[src/rtl/divisor_pkg.sv]
// Shared constants and width helpers for the divider issue/collection stage.
// The result record type is declared inside each module so it follows the local operand width.
package divisor_pkg;

  localparam int TAMANYO_DEF = 32;
  localparam int PROF_DEF    = 4;

  // Width of a counter that must hold every value 0..prof inclusive.
  function automatic int ancho_cnt(input int prof);
    return $clog2(prof + 1);
  endfunction

  // Width of a pointer into a prof-entry array; never below one bit.
  function automatic int ancho_ptr(input int prof);
    return (prof > 1) ? $clog2(prof) : 1;
  endfunction

endpackage

[src/rtl/fifo_resultados.sv]
// Synchronous show-ahead FIFO holding {quotient, remainder} records.
// Push when full and pop when empty are ignored; pointers wrap naturally because PROF is a power of two.
module fifo_resultados
  import divisor_pkg::*;
#(
  parameter int ANCHO = 2 * TAMANYO_DEF,
  parameter int PROF  = PROF_DEF
) (
  input  logic                      i_clk,
  input  logic                      i_rst,
  input  logic                      i_push,
  input  logic [ANCHO-1:0]          i_dato,
  input  logic                      i_pop,
  output logic [ANCHO-1:0]          o_dato,
  output logic                      o_full,
  output logic                      o_empty,
  output logic [ancho_cnt(PROF)-1:0] o_count
);

  localparam int AW = ancho_ptr(PROF);
  localparam int CW = ancho_cnt(PROF);

  logic [ANCHO-1:0] r_mem [PROF];
  logic [AW-1:0]    r_wr;
  logic [AW-1:0]    r_rd;
  logic [CW-1:0]    r_count;

  logic w_push;
  logic w_pop;

  assign o_full  = (r_count == CW'(PROF));
  assign o_empty = (r_count == '0);
  assign w_push  = i_push && !o_full;
  assign w_pop   = i_pop && !o_empty;

  assign o_dato  = r_mem[r_rd];
  assign o_count = r_count;

  // Storage carries no reset; only the pointers and count define what is valid.
  always_ff @(posedge i_clk) begin
    if (w_push) begin
      r_mem[r_wr] <= i_dato;
    end
  end

  always_ff @(posedge i_clk) begin
    if (i_rst) begin
      r_wr    <= '0;
      r_rd    <= '0;
      r_count <= '0;
    end else begin
      if (w_push) begin
        r_wr <= r_wr + 1'b1;
      end
      if (w_pop) begin
        r_rd <= r_rd + 1'b1;
      end
      case ({w_push, w_pop})
        2'b10:   r_count <= r_count + 1'b1;
        2'b01:   r_count <= r_count - 1'b1;
        default: r_count <= r_count;
      endcase
    end
  end

endmodule

[src/rtl/cola_resultados_division.sv]
// Issue and collection stage around the non-stallable segmented divider: work is issued only
// when a FIFO slot is already reserved for its result, so every Done always finds space.
module cola_resultados_division
  import divisor_pkg::*;
#(
  parameter int tamanyo = TAMANYO_DEF,
  parameter int PROF    = PROF_DEF,
  parameter int SERIE   = 1
) (
  input  logic                       CLK,
  input  logic                       RSTa,
  input  logic                       Req_valid,
  output logic                       Req_ready,
  input  logic [tamanyo-1:0]         Req_Num,
  input  logic [tamanyo-1:0]         Req_Den,
  output logic                       START,
  output logic [tamanyo-1:0]         Num,
  output logic [tamanyo-1:0]         Den,
  input  logic                       Done,
  input  logic [tamanyo-1:0]         Coc,
  input  logic [tamanyo-1:0]         Res,
  output logic                       Out_valid,
  input  logic                       Out_ready,
  output logic [tamanyo-1:0]         Out_Coc,
  output logic [tamanyo-1:0]         Out_Res,
  output logic [$clog2(PROF+1)-1:0]  Ocupacion,
  output logic [$clog2(PROF+1)-1:0]  En_vuelo,
  output logic                       Error
);

  localparam int CW = ancho_cnt(PROF);
  localparam logic [CW:0] PROF_L = (CW+1)'(PROF);

  typedef struct packed {
    logic [tamanyo-1:0] coc;
    logic [tamanyo-1:0] res;
  } resultado_t;

  logic               r_start;
  logic [tamanyo-1:0] r_num;
  logic [tamanyo-1:0] r_den;
  logic [CW-1:0]      r_en_vuelo;
  logic               r_error;

  logic               w_req_ready;
  logic               w_acc;
  logic               w_done_ok;
  logic               w_credito_libre;
  logic               w_serie_ok;
  logic               w_full;
  logic               w_empty;
  logic [CW-1:0]      w_ocup;
  resultado_t         w_entrada;
  resultado_t         w_cabeza;

  // Handshakes: a transfer happens on a rising edge where valid and ready are both high.
  // Req_ready depends only on registered state (and reset), never on Req_valid; Out_valid
  // is high whenever the FIFO holds an entry and the head stays put until Out_ready pops it.
  assign w_credito_libre = ({1'b0, w_ocup} + {1'b0, r_en_vuelo}) < PROF_L;
  assign w_serie_ok      = (SERIE == 0) || (r_en_vuelo == '0);
  assign w_req_ready     = !RSTa && w_credito_libre && w_serie_ok;
  assign w_acc           = Req_valid && w_req_ready;

  // A Done is only trusted when a division is outstanding and a slot exists for it.
  assign w_done_ok = Done && (r_en_vuelo != '0) && !w_full;

  assign w_entrada = '{coc: Coc, res: Res};

  fifo_resultados #(
    .ANCHO (2 * tamanyo),
    .PROF  (PROF)
  ) u_fifo (
    .i_clk   (CLK),
    .i_rst   (RSTa),
    .i_push  (w_done_ok),
    .i_dato  (w_entrada),
    .i_pop   (Out_ready),
    .o_dato  (w_cabeza),
    .o_full  (w_full),
    .o_empty (w_empty),
    .o_count (w_ocup)
  );

  always_ff @(posedge CLK) begin
    if (RSTa) begin
      r_start    <= 1'b0;
      r_num      <= '0;
      r_den      <= '0;
      r_en_vuelo <= '0;
      r_error    <= 1'b0;
    end else begin
      r_start <= w_acc;
      if (w_acc) begin
        r_num <= Req_Num;
        r_den <= Req_Den;
      end
      case ({w_acc, w_done_ok})
        2'b10:   r_en_vuelo <= r_en_vuelo + 1'b1;
        2'b01:   r_en_vuelo <= r_en_vuelo - 1'b1;
        default: r_en_vuelo <= r_en_vuelo;
      endcase
      if (Done && !w_done_ok) begin
        r_error <= 1'b1;
      end
    end
  end

  assign Req_ready = w_req_ready;
  assign START     = r_start;
  assign Num       = r_num;
  assign Den       = r_den;
  assign Out_valid = !w_empty;
  assign Out_Coc   = w_cabeza.coc;
  assign Out_Res   = w_cabeza.res;
  assign Ocupacion = w_ocup;
  assign En_vuelo  = r_en_vuelo;
  assign Error     = r_error;

endmodule

[config.mk]
export PLATFORM = asap7
export DESIGN_NAME = cola_resultados_division
export DESIGN_NICKNAME = d
export VERILOG_FILES = /design/src/rtl/divisor_pkg.sv /design/src/rtl/fifo_resultados.sv /design/src/rtl/cola_resultados_division.sv
export SDC_FILE = /design/constraint.sdc
export NUM_CORES = 1
export LEC_CHECK = 0
export BUFFER_PORTS_ARGS = -buffer_cell BUFx2_ASAP7_75t_R
export CORE_UTILIZATION = 55
export CORNER = BC
export CTS_CLUSTER_DIAMETER = 20
export DETAILED_ROUTE_END_ITERATION = 12
export MAX_ROUTING_LAYER = M5
export PLACE_DENSITY_LB_ADDON = 0.15
export SYNTH_ARGS = -nofsm -noshare
export SYNTH_HDL_FRONTEND = slang
export SYNTH_SLANG_ARGS = --single-unit
[constraint.sdc]
# times in ps, capacitances in fF
create_clock -name CLK -period 227 [get_ports CLK]
set_input_delay 45.4 -clock CLK [delete_from_list [all_inputs] [get_ports CLK]]
set_output_delay 45.4 -clock CLK [all_outputs]
set_load 3 [all_outputs]
Word-level counts from Yosys, hierarchy flattened

Memories as Yosys holds them, arrays and structs flattened. A register that Yosys moved wholly into a read port is not among the register bits.
Cells that the tools add are included.
W data, S select, Z words.

Register bits: 76
RAM bits: 256
Output and inout bits: 138
Word-level logic and storage cells: 45
Memories kept: 1

Memory list:

| name         | depth | width | read ports | clocked after memory_dff | write ports | line                  | source |
|---|---|---|---|---|---|---|---|
| u_fifo.r_mem | 4     | 64    | 1          | 1                        | 1           | fifo_resultados.sv:23 | `logic [ANCHO-1:0] r_mem [PROF];` |

$add $sub $neg: 7
Magnitude comparators: 1
Eq/ne operators: 5
Muxes and demuxes: 6
Reductions and logical operators: 17

Operator list:

| cell                  | count |
|---|---|
| $pmux W3 S2           | 2 |
| $logic_and A1 B1 Y1   | 8 |
| $add A3 B1 Y3 const B | 2 |
| $logic_not A3 Y1      | 2 |
| $sub A3 B1 Y3 const B | 2 |
| $add A2 B1 Y2 const B | 2 |
| $add A3 B3 Y4         | 1 |
| $eq A2 B1 Y1 const B  | 2 |
| $eq A2 B2 Y1 const B  | 2 |
| $logic_not A1 Y1      | 4 |
| $lt A4 B3 Y1 const B  | 1 |
| $mux W2               | 2 |
| $reduce_bool A2 Y1    | 2 |
| $eq A3 B3 Y1 const B  | 1 |
| $reduce_bool A3 Y1    | 1 |
| $mux W1               | 2 |

Logic depth before layout (Yosys ltp)

Gate-level depths: netlist of the first run.

Depth after elaboration: 7
Mapped depth: 8
Gate-level depth less buffers: 5

Hierarchy

A second synthesis of the first run with hierarchy kept.

Cells, all modules: 1,758
Area, all modules: 218.583 µm²

Modules (own cells, without submodules):

| module                   | times used | cells each | area an instance (µm²) | sequential area each (µm²) |
|---|---|---|---|---|
| fifo_resultados          | 1          | 1,447      | 178.138                | 77.274 |
| cola_resultados_division | 1          | 311        | 40.445                 | 20.120 |

Worst setup path before layout of the first run

OpenSTA, ideal clock, no wires.

Kind: register -> output
From: register with a tool-made name
To: output Out_Coc[0]
Arrival time: 154.0 ps
Data required time: 181.6 ps
Path slack: 27.6 ps
Stages on the path, launching flop included: 7
Buffers on the path: 3
Path through: DFFHQNx1 BUFx2 BUFx2 BUFx2 NAND2x1 OA211x2 AO21x1

RTL lines:

| what          | line                           | source |
|---|---|---|
| end, declared | cola_resultados_division.sv:24 | `output logic [tamanyo-1:0] Out_Coc,` |

==> metrics.cfg, run 1 <==
[run_status]
status=finished, violations left
violations=setup timing

[timing]
worstMarginPinSlew_ps=122
setup_tns_ps=-3962
period_minus_slack_ps=289
setup_viol=93
slew_headroom_pct=61.8
hold_violations=0
timing.final.crit_share_pct=127
timing.fmax_ghz=3.46
rsz0062_at_grt=true
finalMaxSlewViolations=0
finClkSkew_ps=5.43
worst_slack_ps=-62.1

[placement]
port_buffers=270
dpl.hpwl_um=3150
place_congestion=0.617
pre_cts_ws_ps=14.8

[cts]
cts_tree=built
clock_tree.root_cell=BUFx4
h-tree-depth=2
cts_sinks=334
clock_path_buffers=3
clock_latency_ps=75
clkTransAtPathRegs_ps=12
cts_made_buffers=40

[grt]
grt_start_max_net_pins=65
grt_overflow=0
grt_first_pass_wirelength_um=7880
grt_pass1_vias=15646
track_usage_pct=16.2

[power]
power_w=0.00761
powerDensity_nw_per_um2=28600
peakVddDrop_v=0.00851
p_leak_nw=178

[floorplanning]
dieHeight_um=22.0
fp-row-count=73
die_w_um=22.0
start_util_pct=56.0
coreArea_um2=394
ios=271
die_area_um2=485

[layout]
layout-drive-gt1-share_pct=39.1
nets=2290
synthToLayoutAreaGrowth_pct=20.8
utilization_pct=67.6
diodes=0

[detailed_routing]
wl_per_cell_um=2.20
dr.pass1.iters=4
viasPerCell=7.21
vias=16813
wl_um=5120
final_antenna_net_count=0
first_iter_violations=408
remaining_drc_errors=0

[yosys]
ys_top_cells_by_count=DFFHQNx1, AO21x1, INVx1, AND3x1, AOI21x1
ys_warn_count=1
ys_seq_elements=334
synth.area.top_cells=DFFHQNx1, AO21x1, AOI21x1, OA211x2, INVx1
avgSynthCellArea_um2=0.124
synth_area_leader_cell=DFFHQNx1
synth-async-reset-ratio_pct=0
synth_most_common_cell=DFFHQNx1
synth_top_area_share_pct=44.2
syn_area_um2=220
ys.flop_type=DFFHQNx1
synth_nets=1907
post_synth_num_cell_types=28
synthCells=1774
ys_seq_area_share_pct=44.2

[worst_setup_path]
required_ps=182
cp-start-kind=flip-flop
worstSetupEndpointType=output port
cp.arrival_ps=244
cp_max_fo=20
worst-setup-path-type=flip-flop to output port

[worst_hold_path]
hold_class=input port to flip-flop

[job]
drv_cap=0

## kinds of logic (layout without fill, tap and decap cells)
logic type / count (synthesis) / after routing / synth area share, %
AOI/OAI and AO/OA: 656 / 656 / 30.1
buffers and inverters: 424 / 835 / 11.1
and+or+nand+nor: 357 / 357 / 14.4
DFF: 334 / 334 / 44.2
xor gates and xnor gates: 3 / 3 / 0.218
## cell type report
type                            instances  area [um^2]
Clock buffer                           68         9.13
Clock inverter                          2        0.146
Fill cell                            2022          128
Inverter                              271         11.9
Multi-Input combinational cell       1016         99.2
Sequential cell                       334         97.4
Tap cell                              146         4.26
Timing Repair Buffer                  494         44.2
## cell usage in the layout (no fill, tap or decap), types with 2 or more instances in the layout
cell        n
DFFHQNx1  333
BUFx2     377
BUFx16f     2
BUFx8      36
BUFx3      79
INVx3       2
BUFx10      2
BUFx24      2
NOR2x1      3
AO21x1    320
INVx1     268
BUFx4f     10
NAND2x1   123
INVx2       3
OR2x2      64
BUFx4       5
OR4x1       3
XNOR2x2     3
NAND2x2     9
OR3x1       5
AOI21x1   134
OA211x2   130
BUFx12f    16
OAI21x1     2
AND3x1    133
AND2x2      9
BUFx6f     33
OA21x2     67
## path summary, 6_finish.rpt
kind	startpoint	end	slack, ps	depth (start not counted)
setup / recovery	flip-flop	Out_Coc[19]	-62	6
hold / removal	RSTa	En_vuelo[0]$_SDFFE_PP0P_	6	4
setup reg to reg	En_vuelo[1]$_SDFFE_PP0P_	u_fifo.r_mem[2][13]$_DFFE_PP_	-16	8
hold reg to reg	u_fifo.r_mem[2][0]$_DFFE_PP_	u_fifo.r_mem[2][0]$_DFFE_PP_	45	2
## stage by stage
step                instances  hold WS (ps)  area, um^2
CTS                      2316         0.611         263
floorplan                1774          43.6         220
global route             2331         0.164         266
global placement         2100          44.6         240
detailed placement       2100          44.5         240
finish                   2331          5.65         266
## registers in the layout, indices dropped and copies added, names as in the netlist, named ones only
name,count
u_fifo.o_count,3
START,1
Den,32
u_fifo.r_rd,2
u_fifo.r_wr,2
En_vuelo,3
Error,1
u_fifo.r_mem,256
Num,32
## critical path, stage by stage (launching register included)
cell      delay, ps
DFFHQNx3         56
BUFx12f          19
BUFx12f          19
NAND2x1           7
OA211x2          25
AO21x1           17
BUFx3            16
## timing repair
item	in CTS	in global routing
cloned	4	4
endpoints found under the hold margin	260	2
pin swaps	1	10
setup buffers	12	10
hold buffers	131	2
gates resized for setup	80	32
endpoints found under the setup margin	67	150
## routing by layer
layer	wire [um]	up-vias	global-route usage [%]
M7	0	-	-
M6	0	0	-
M5	184	0	3.07
M4	660	197	5.11
M3	2400	1101	24.5
M2	1870	8884	28.3
M1	-	6631	-
## power breakdown
part / internal, W / switching, W / total (W)
clock: 0.000961 / 0.000803 / 0.00176
combinational: 0.00147 / 0.00110 / 0.00257
sequential: 0.00295 / 0.000321 / 0.00328
total: 0.00539 / 0.00222 / 0.00761
(Power assumes the default switching activity.)
==> run 2, diff against run 1 <==
Settings changed: CORE_UTILIZATION 55 to 40, CTS_CLUSTER_SIZE from default to 25, REMOVE_ABC_BUFFERS from default to 1.
==> run 2 against run 1 <==
The run still ends with setup timing unresolved. Sequential share of layout area up 1.4 points. Final area is 3.8% lower. Fmax is 2.5% higher. Worst hold slack got worse by 2.0 ps.
==> metrics.cfg, run 2 (synthesis gave the netlist of run 1 again) <==
[run_status]
status=finished, violations left
violations=setup timing

[power]
powerDensity_nw_per_um2=28100  ; -1.6%
power.switching_w=0.00216  ; -2.7%
combPwrFrac_pct=34.9  ; +1.1 points
peakVddDrop_v=0.00797  ; -6.3%
p_leak_nw=169  ; -5.1%
power_frac_seq_pct=45.2  ; +2.2 points
clockPowerShare_pct=19.8  ; -3.4 points
swShare_pct=30.0  ; +0.79 points
p_int_w=0.00504  ; -6.4%

[worst_setup_path]
worstSetupEndpointType=output port
cp_max_fo=7  ; -65%
cp-start-kind=flip-flop
required_ps=182  ; about the same
cp.arrival_ps=237  ; -7 ps
worst-setup-path-type=flip-flop to output port

[placement]
placed_cells=2140  ; +1.9%
dpl.hpwl_um=3410  ; +8.3%
place_congestion=0.601  ; -2.6%
port_buffers=270  ; unchanged

[timing]
fin_hold_ws_ps=3.65  ; -2.00 ps
setup_tns_ps=-3140  ; +822 ps
finClkSkew_ps=7.55  ; +2.12 ps
timing.fmax_ghz=3.55  ; +2.5%
worst_slack_ps=-55.0  ; +7.01 ps
timing.final.crit_share_pct=124  ; -3.1 points
worstMarginPinSlew_ps=131  ; +8.87 ps
hold_violations=0  ; unchanged
finalMaxSlewViolations=0  ; unchanged
period_minus_slack_ps=282  ; -7.01 ps
rsz0062_at_grt=true
setup_viol=64  ; -31%
slew_headroom_pct=59.0  ; -2.8 points

[layout]
synthToLayoutAreaGrowth_pct=16.2
diodes=0  ; unchanged
final_cells=2242  ; -3.8%
final_cell_mix=DFFHQNx1, AO21x1, BUFx2
multi_input_area_um2=98.9  ; -0.32%
nets=2198  ; -4.0%
fillers=2804  ; +39%
layout_commonest_cell=DFFHQNx1
largest_reg_flops=256  ; unchanged
seq_area_um2=97.4  ; about the same
layout-drive-gt1-share_pct=35.5  ; -3.6 points
regMostFlops=u_fifo.r_mem

[grt]
use_m4_pct=3.55  ; -1.6 points
m3_usage_pct=18.0  ; -6.5 points
grt_overflow=0  ; unchanged
grt-busiest-layer=M2
grt_first_pass_wirelength_um=7840  ; -0.50%
track_usage_pct=12.1  ; -4.1 points
grt_start_max_net_pins=65  ; unchanged
grt_pass1_vias=14830  ; -5.2%
use_m2_pct=22.5  ; -5.8 points

[cts]
h-tree-depth=1  ; -1
clock_latency_ps=67  ; -8 ps
cts_made_buffers=17  ; -57%
cts_sinks=334  ; unchanged
clock_path_buffers=3  ; unchanged
clkTransAtPathRegs_ps=14  ; +2 ps
clock_tree.root_cell=BUFx8
cts_tree=built

[worst_hold_path]
hold_class=input port to flip-flop

[detailed_routing]
wl_um=5140  ; +0.33%
dr.pass1.iters=4  ; unchanged
first_iter_violations=405  ; -0.74%
viasPerCell=7.14  ; -0.97%
final_antenna_net_count=0  ; unchanged
vias=16014  ; -4.8%
remaining_drc_errors=0  ; unchanged
wl_per_cell_um=2.29  ; +4.3%

[floorplanning]
start_util_pct=40.5  ; -15 points
dieHeight_um=25.5  ; +16%
die_w_um=25.5  ; +16%
die_area_um2=649  ; +34%
ios=271  ; unchanged
coreArea_um2=544  ; +38%
fp-row-count=86  ; +18%

[job]
drv_cap=0  ; unchanged

==> run 2: worst max-delay path: stages (launching register included) <==
cell and delay, ps:
DFFHQNx3 52, BUFx6f 20, BUFx6f 17, BUFx12f 13, NAND2x1 6, OA211x2 25, AO21x1 16, BUFx3 15
==> run 2: per-stage QoR <==
step	area, um^2	power, W	setup WS (ps)	utilization (%)
2_1_floorplan	208	0.00526	-534	-
3_3_place_gp	242	0.00575	13.3	44.4
3_5_place_dp	242	0.00576	10.3	44.4
4_1_cts	255	0.00723	-55.1	46.9
5_1_grt	256	0.00742	-61.7	47.1
6_report	256	0.00721	-55.0	47.1
==> run 2: final timing paths <==
kind                            startpoint  depth (start not counted)                       endpoint  slack [ps]
min                                   RSTa                          3       En_vuelo[0]$_SDFFE_PP0P_           4
max reg2reg       En_vuelo[0]$_SDFFE_PP0P_                          7  u_fifo.r_mem[2][51]$_DFFE_PP_           6
max                              flip-flop                          7                    Out_Coc[12]         -55
min reg2reg  u_fifo.r_mem[2][32]$_DFFE_PP_                          2  u_fifo.r_mem[2][32]$_DFFE_PP_          45
==> run 2: power by group through the flow <==
stage	clock network (W)	logic (W)	registers, W
floorplan	0	0.00191	0.00334
global placement	0	0.00242	0.00334
detailed placement	0	0.00243	0.00334
CTS	0.00145	0.00251	0.00326
global route	0.00151	0.00263	0.00328
finish	0.00143	0.00252	0.00326
==> run 2: layer usage <==
metal	vias up	wire (um)
M7	-	0
M6	0	0
M2	8609	2170
M5	0	127
M4	142	516
M3	838	2320
M1	6425	-
==> run 2: repair_timing <==
action / 4_1_cts / 5_1_grt
resized for setup: 67 / 23
hold endpoints to repair: 138 / 0
hold buffers: 64 / 0
gates cloned: 5 / 1
setup endpoints to repair: 65 / 84
pin swaps: 1 / 0
setup buffers: 7 / 1
==> run 2: final cells by class <==
class                      count  share of cell area [%]
timing repair buffer         425                    14.6
clock inverter                 1                  0.0854
tap                          172                    1.96
sequential                   334                    38.0
inverter                     271                    4.64
multi-input combinational   1016                    38.6
clock buffer                  23                    2.13
==> run 3, diff against run 2 <==
Settings changed: CORE_UTILIZATION 40 to 58.
==> run 3 against run 2 <==
The flow still finishes with violations (setup timing). Global-route usage increased by 4.0 points. Die area decreased by 29%. Critical path depth decreased by 1. Fmax decreased by 1.6%. Largest power group unchanged. Wire length decreased by 6.0%. Critical endpoint is now Out_Res[27]. Largest cell class unchanged. Cell count increased by 1.2%. Sequential cell count unchanged. Non-clock buffer count increased by 58.
==> metrics.cfg, run 3 (synthesis gave the netlist of run 1 again) <==
[layout]
layout_commonest_cell=BUFx2
regMostFlops=u_fifo.r_mem
final_cell_mix=BUFx2, DFFHQNx1, AO21x1
layout-drive-gt1-share_pct=37.3  ; +1.8 points
synthToLayoutAreaGrowth_pct=16.6
final_cells=2270  ; +1.2%
largest_reg_flops=256  ; unchanged
nets=2256  ; +2.6%
diodes=0  ; unchanged
fillers=1949  ; -30%

[placement]
place_congestion=0.616  ; +2.4%
pre_cts_ws_ps=11.2  ; +0.942 ps
dpl.hpwl_um=3160  ; -7.2%
placed_cells=2098  ; -2.0%
port_buffers=270  ; unchanged

[power]
clockPowerShare_pct=15.3  ; -4.5 points
power.switching_w=0.00211  ; -2.6%
peakVddDrop_v=0.00746  ; -6.4%
p_int_w=0.00475  ; -5.8%
swShare_pct=30.7  ; +0.71 points
power_frac_seq_pct=47.4  ; +2.2 points
combPwrFrac_pct=37.2  ; +2.3 points
power_w=0.00686  ; -4.9%
p_leak_nw=168  ; -0.98%
powerDensity_nw_per_um2=26700  ; -5.2%

[detailed_routing]
viasPerCell=7.22  ; +1.0%
dr.pass1.iters=4  ; unchanged
wl_m4_um=596  ; +16%
wl_m3_um=2280  ; -1.7%
m2_length_um=1840  ; -15%
wl_um=4830  ; -6.0%
remaining_drc_errors=0  ; unchanged
wl_per_cell_um=2.13  ; -7.2%
final_antenna_net_count=0  ; unchanged
first_iter_violations=420  ; +3.7%
vias=16382  ; +2.3%

[worst_setup_path]
worstSetupEndpointType=output port
r2r_setup_slack_ps=5  ; about the same
cp_max_fo=28  ; +21
slowest_delay_ps=56  ; +4 ps
cp_slowest_cell=DFFHQNx3
cp_common_cell=BUFx12f
required_ps=182  ; about the same
cp-start-kind=flip-flop
cp.arrival_ps=241  ; +5 ps
path_cells=BUFx12f, BUFx12f, NAND2x1, OA211x2, AO21x1, BUFx3
worst-setup-path-type=flip-flop to output port

[timing]
setup_tns_ps=-3546  ; -406 ps
worst_slack_ps=-59.6  ; -4.57 ps
timing.fmax_ghz=3.49  ; -1.6%
hold_violations=0  ; unchanged
slew_headroom_pct=66.2  ; +7.3 points
timing.final.crit_share_pct=126  ; +2.0 points
worstMarginPinSlew_ps=108  ; -23.2 ps
rsz0062_at_grt=true
finalMaxSlewViolations=0  ; unchanged
finClkSkew_ps=4.63  ; -2.92 ps
period_minus_slack_ps=287  ; +4.57 ps
setup_viol=64  ; unchanged

[run_status]
status=finished, violations left
violations=setup timing

[floorplanning]
ios=271  ; unchanged
die_w_um=21.5  ; -16%
start_util_pct=59.1  ; +19 points
dieHeight_um=21.5  ; -16%
coreArea_um2=373  ; -32%
die_area_um2=462  ; -29%
fp-row-count=71  ; -17%

[grt]
grt_pass1_vias=15413  ; +3.9%
grt_first_pass_wirelength_um=7600  ; -3.0%
track_usage_pct=16.2  ; +4.0 points
grt_start_max_net_pins=65  ; unchanged
grt_overflow=0  ; unchanged

[cts]
cts_made_buffers=17  ; unchanged
cts_tree=built
clock_path_buffers=3  ; unchanged
h-tree-depth=1  ; unchanged
clock_latency_ps=70  ; +3 ps
clock_tree.root_cell=BUFx4
clkTransAtPathRegs_ps=21  ; +7 ps
cts_sinks=334  ; unchanged

[job]
drv_cap=0  ; unchanged

[worst_hold_path]
hold_class=input port to flip-flop

==> run 3: cell types whose count changed in the layout (fill, tap and decap cells not counted), sizes merged <==
cell | previous run | this run
BUF | 448 | 506
==> run 3: final cells by class <==
| cell class | count | area (um^2) | area share (%) |
|---|---|---|---|
| multi-input cells | 1016 | 98.9 | 38.5 |
| clock buffers | 23 | 3.19 | 1.24 |
| well taps | 142 | 4.14 | 1.61 |
| inverters | 271 | 11.9 | 4.62 |
| repair buffers | 483 | 41.2 | 16.0 |
| clock inverters | 1 | 0.219 | 0.0851 |
| flip-flops and latches | 334 | 97.4 | 37.9 |
==> run 3: path summary, 6_finish.rpt <==
path	cells after the start	end	start
worst min-delay path	3	u_fifo.r_mem[3][1]$_DFFE_PP_	Res[1]
worst max register to register	7	u_fifo.r_mem[2][60]$_DFFE_PP_	En_vuelo[1]$_SDFFE_PP0P_
worst min register to register	2	u_fifo.r_mem[2][4]$_DFFE_PP_	u_fifo.r_mem[2][4]$_DFFE_PP_
worst max-delay path	6	Out_Res[27]	flip-flop
==> run 3: what timing repair did <==
item                                    CTS  global route
endpoints found under the setup margin   66            67
resized for setup                        62            20
pin swaps                                 2             2
cloned                                    1             0
setup buffers                             9             0
hold buffers                            108            30
hold endpoints to repair                259            44
==> run 3: power by group through the flow <==
stage               Combinational (W)  Clock [W]  Sequential [W]
floorplan                     0.00191          0         0.00334
global placement              0.00239          0         0.00334
detailed placement            0.00241          0         0.00334
CTS                           0.00253    0.00105         0.00325
global route                  0.00267    0.00111         0.00327
finish                        0.00255    0.00105         0.00325
==> run 3: worst max-delay path: cells and delay by family (launching register included) <==
kind / cells / cell delay [ps]
flip-flops: 1 / 56
buffers and inverters: 3 / 53
AO/OA/AOI/OAI: 2 / 43
AND/OR/NAND/NOR: 1 / 7
==> run 3: per-stage QoR <==
stage / cell area (um^2) / hold WS, ps / utilization (%)
finish: 257 / 3.38 / 69.0
global placement: 240 / 44.6 / 64.4
global route: 257 / 0.866 / 69.0
CTS: 254 / 0.0318 / 68.2
detailed placement: 240 / 44.5 / 64.4
floorplan: 208 / 40.1 / -
==> run 3: layer usage <==
layer / global-route usage [%] / vias up / share of wire, %
M1: - / 6540 / -
M6: - / 0 / 0
M5: 1.86 / 0 / 2.3
M2: 28.9 / 8756 / 38
M4: 4.90 / 125 / 12
M7: - / - / 0
M3: 25.0 / 961 / 47
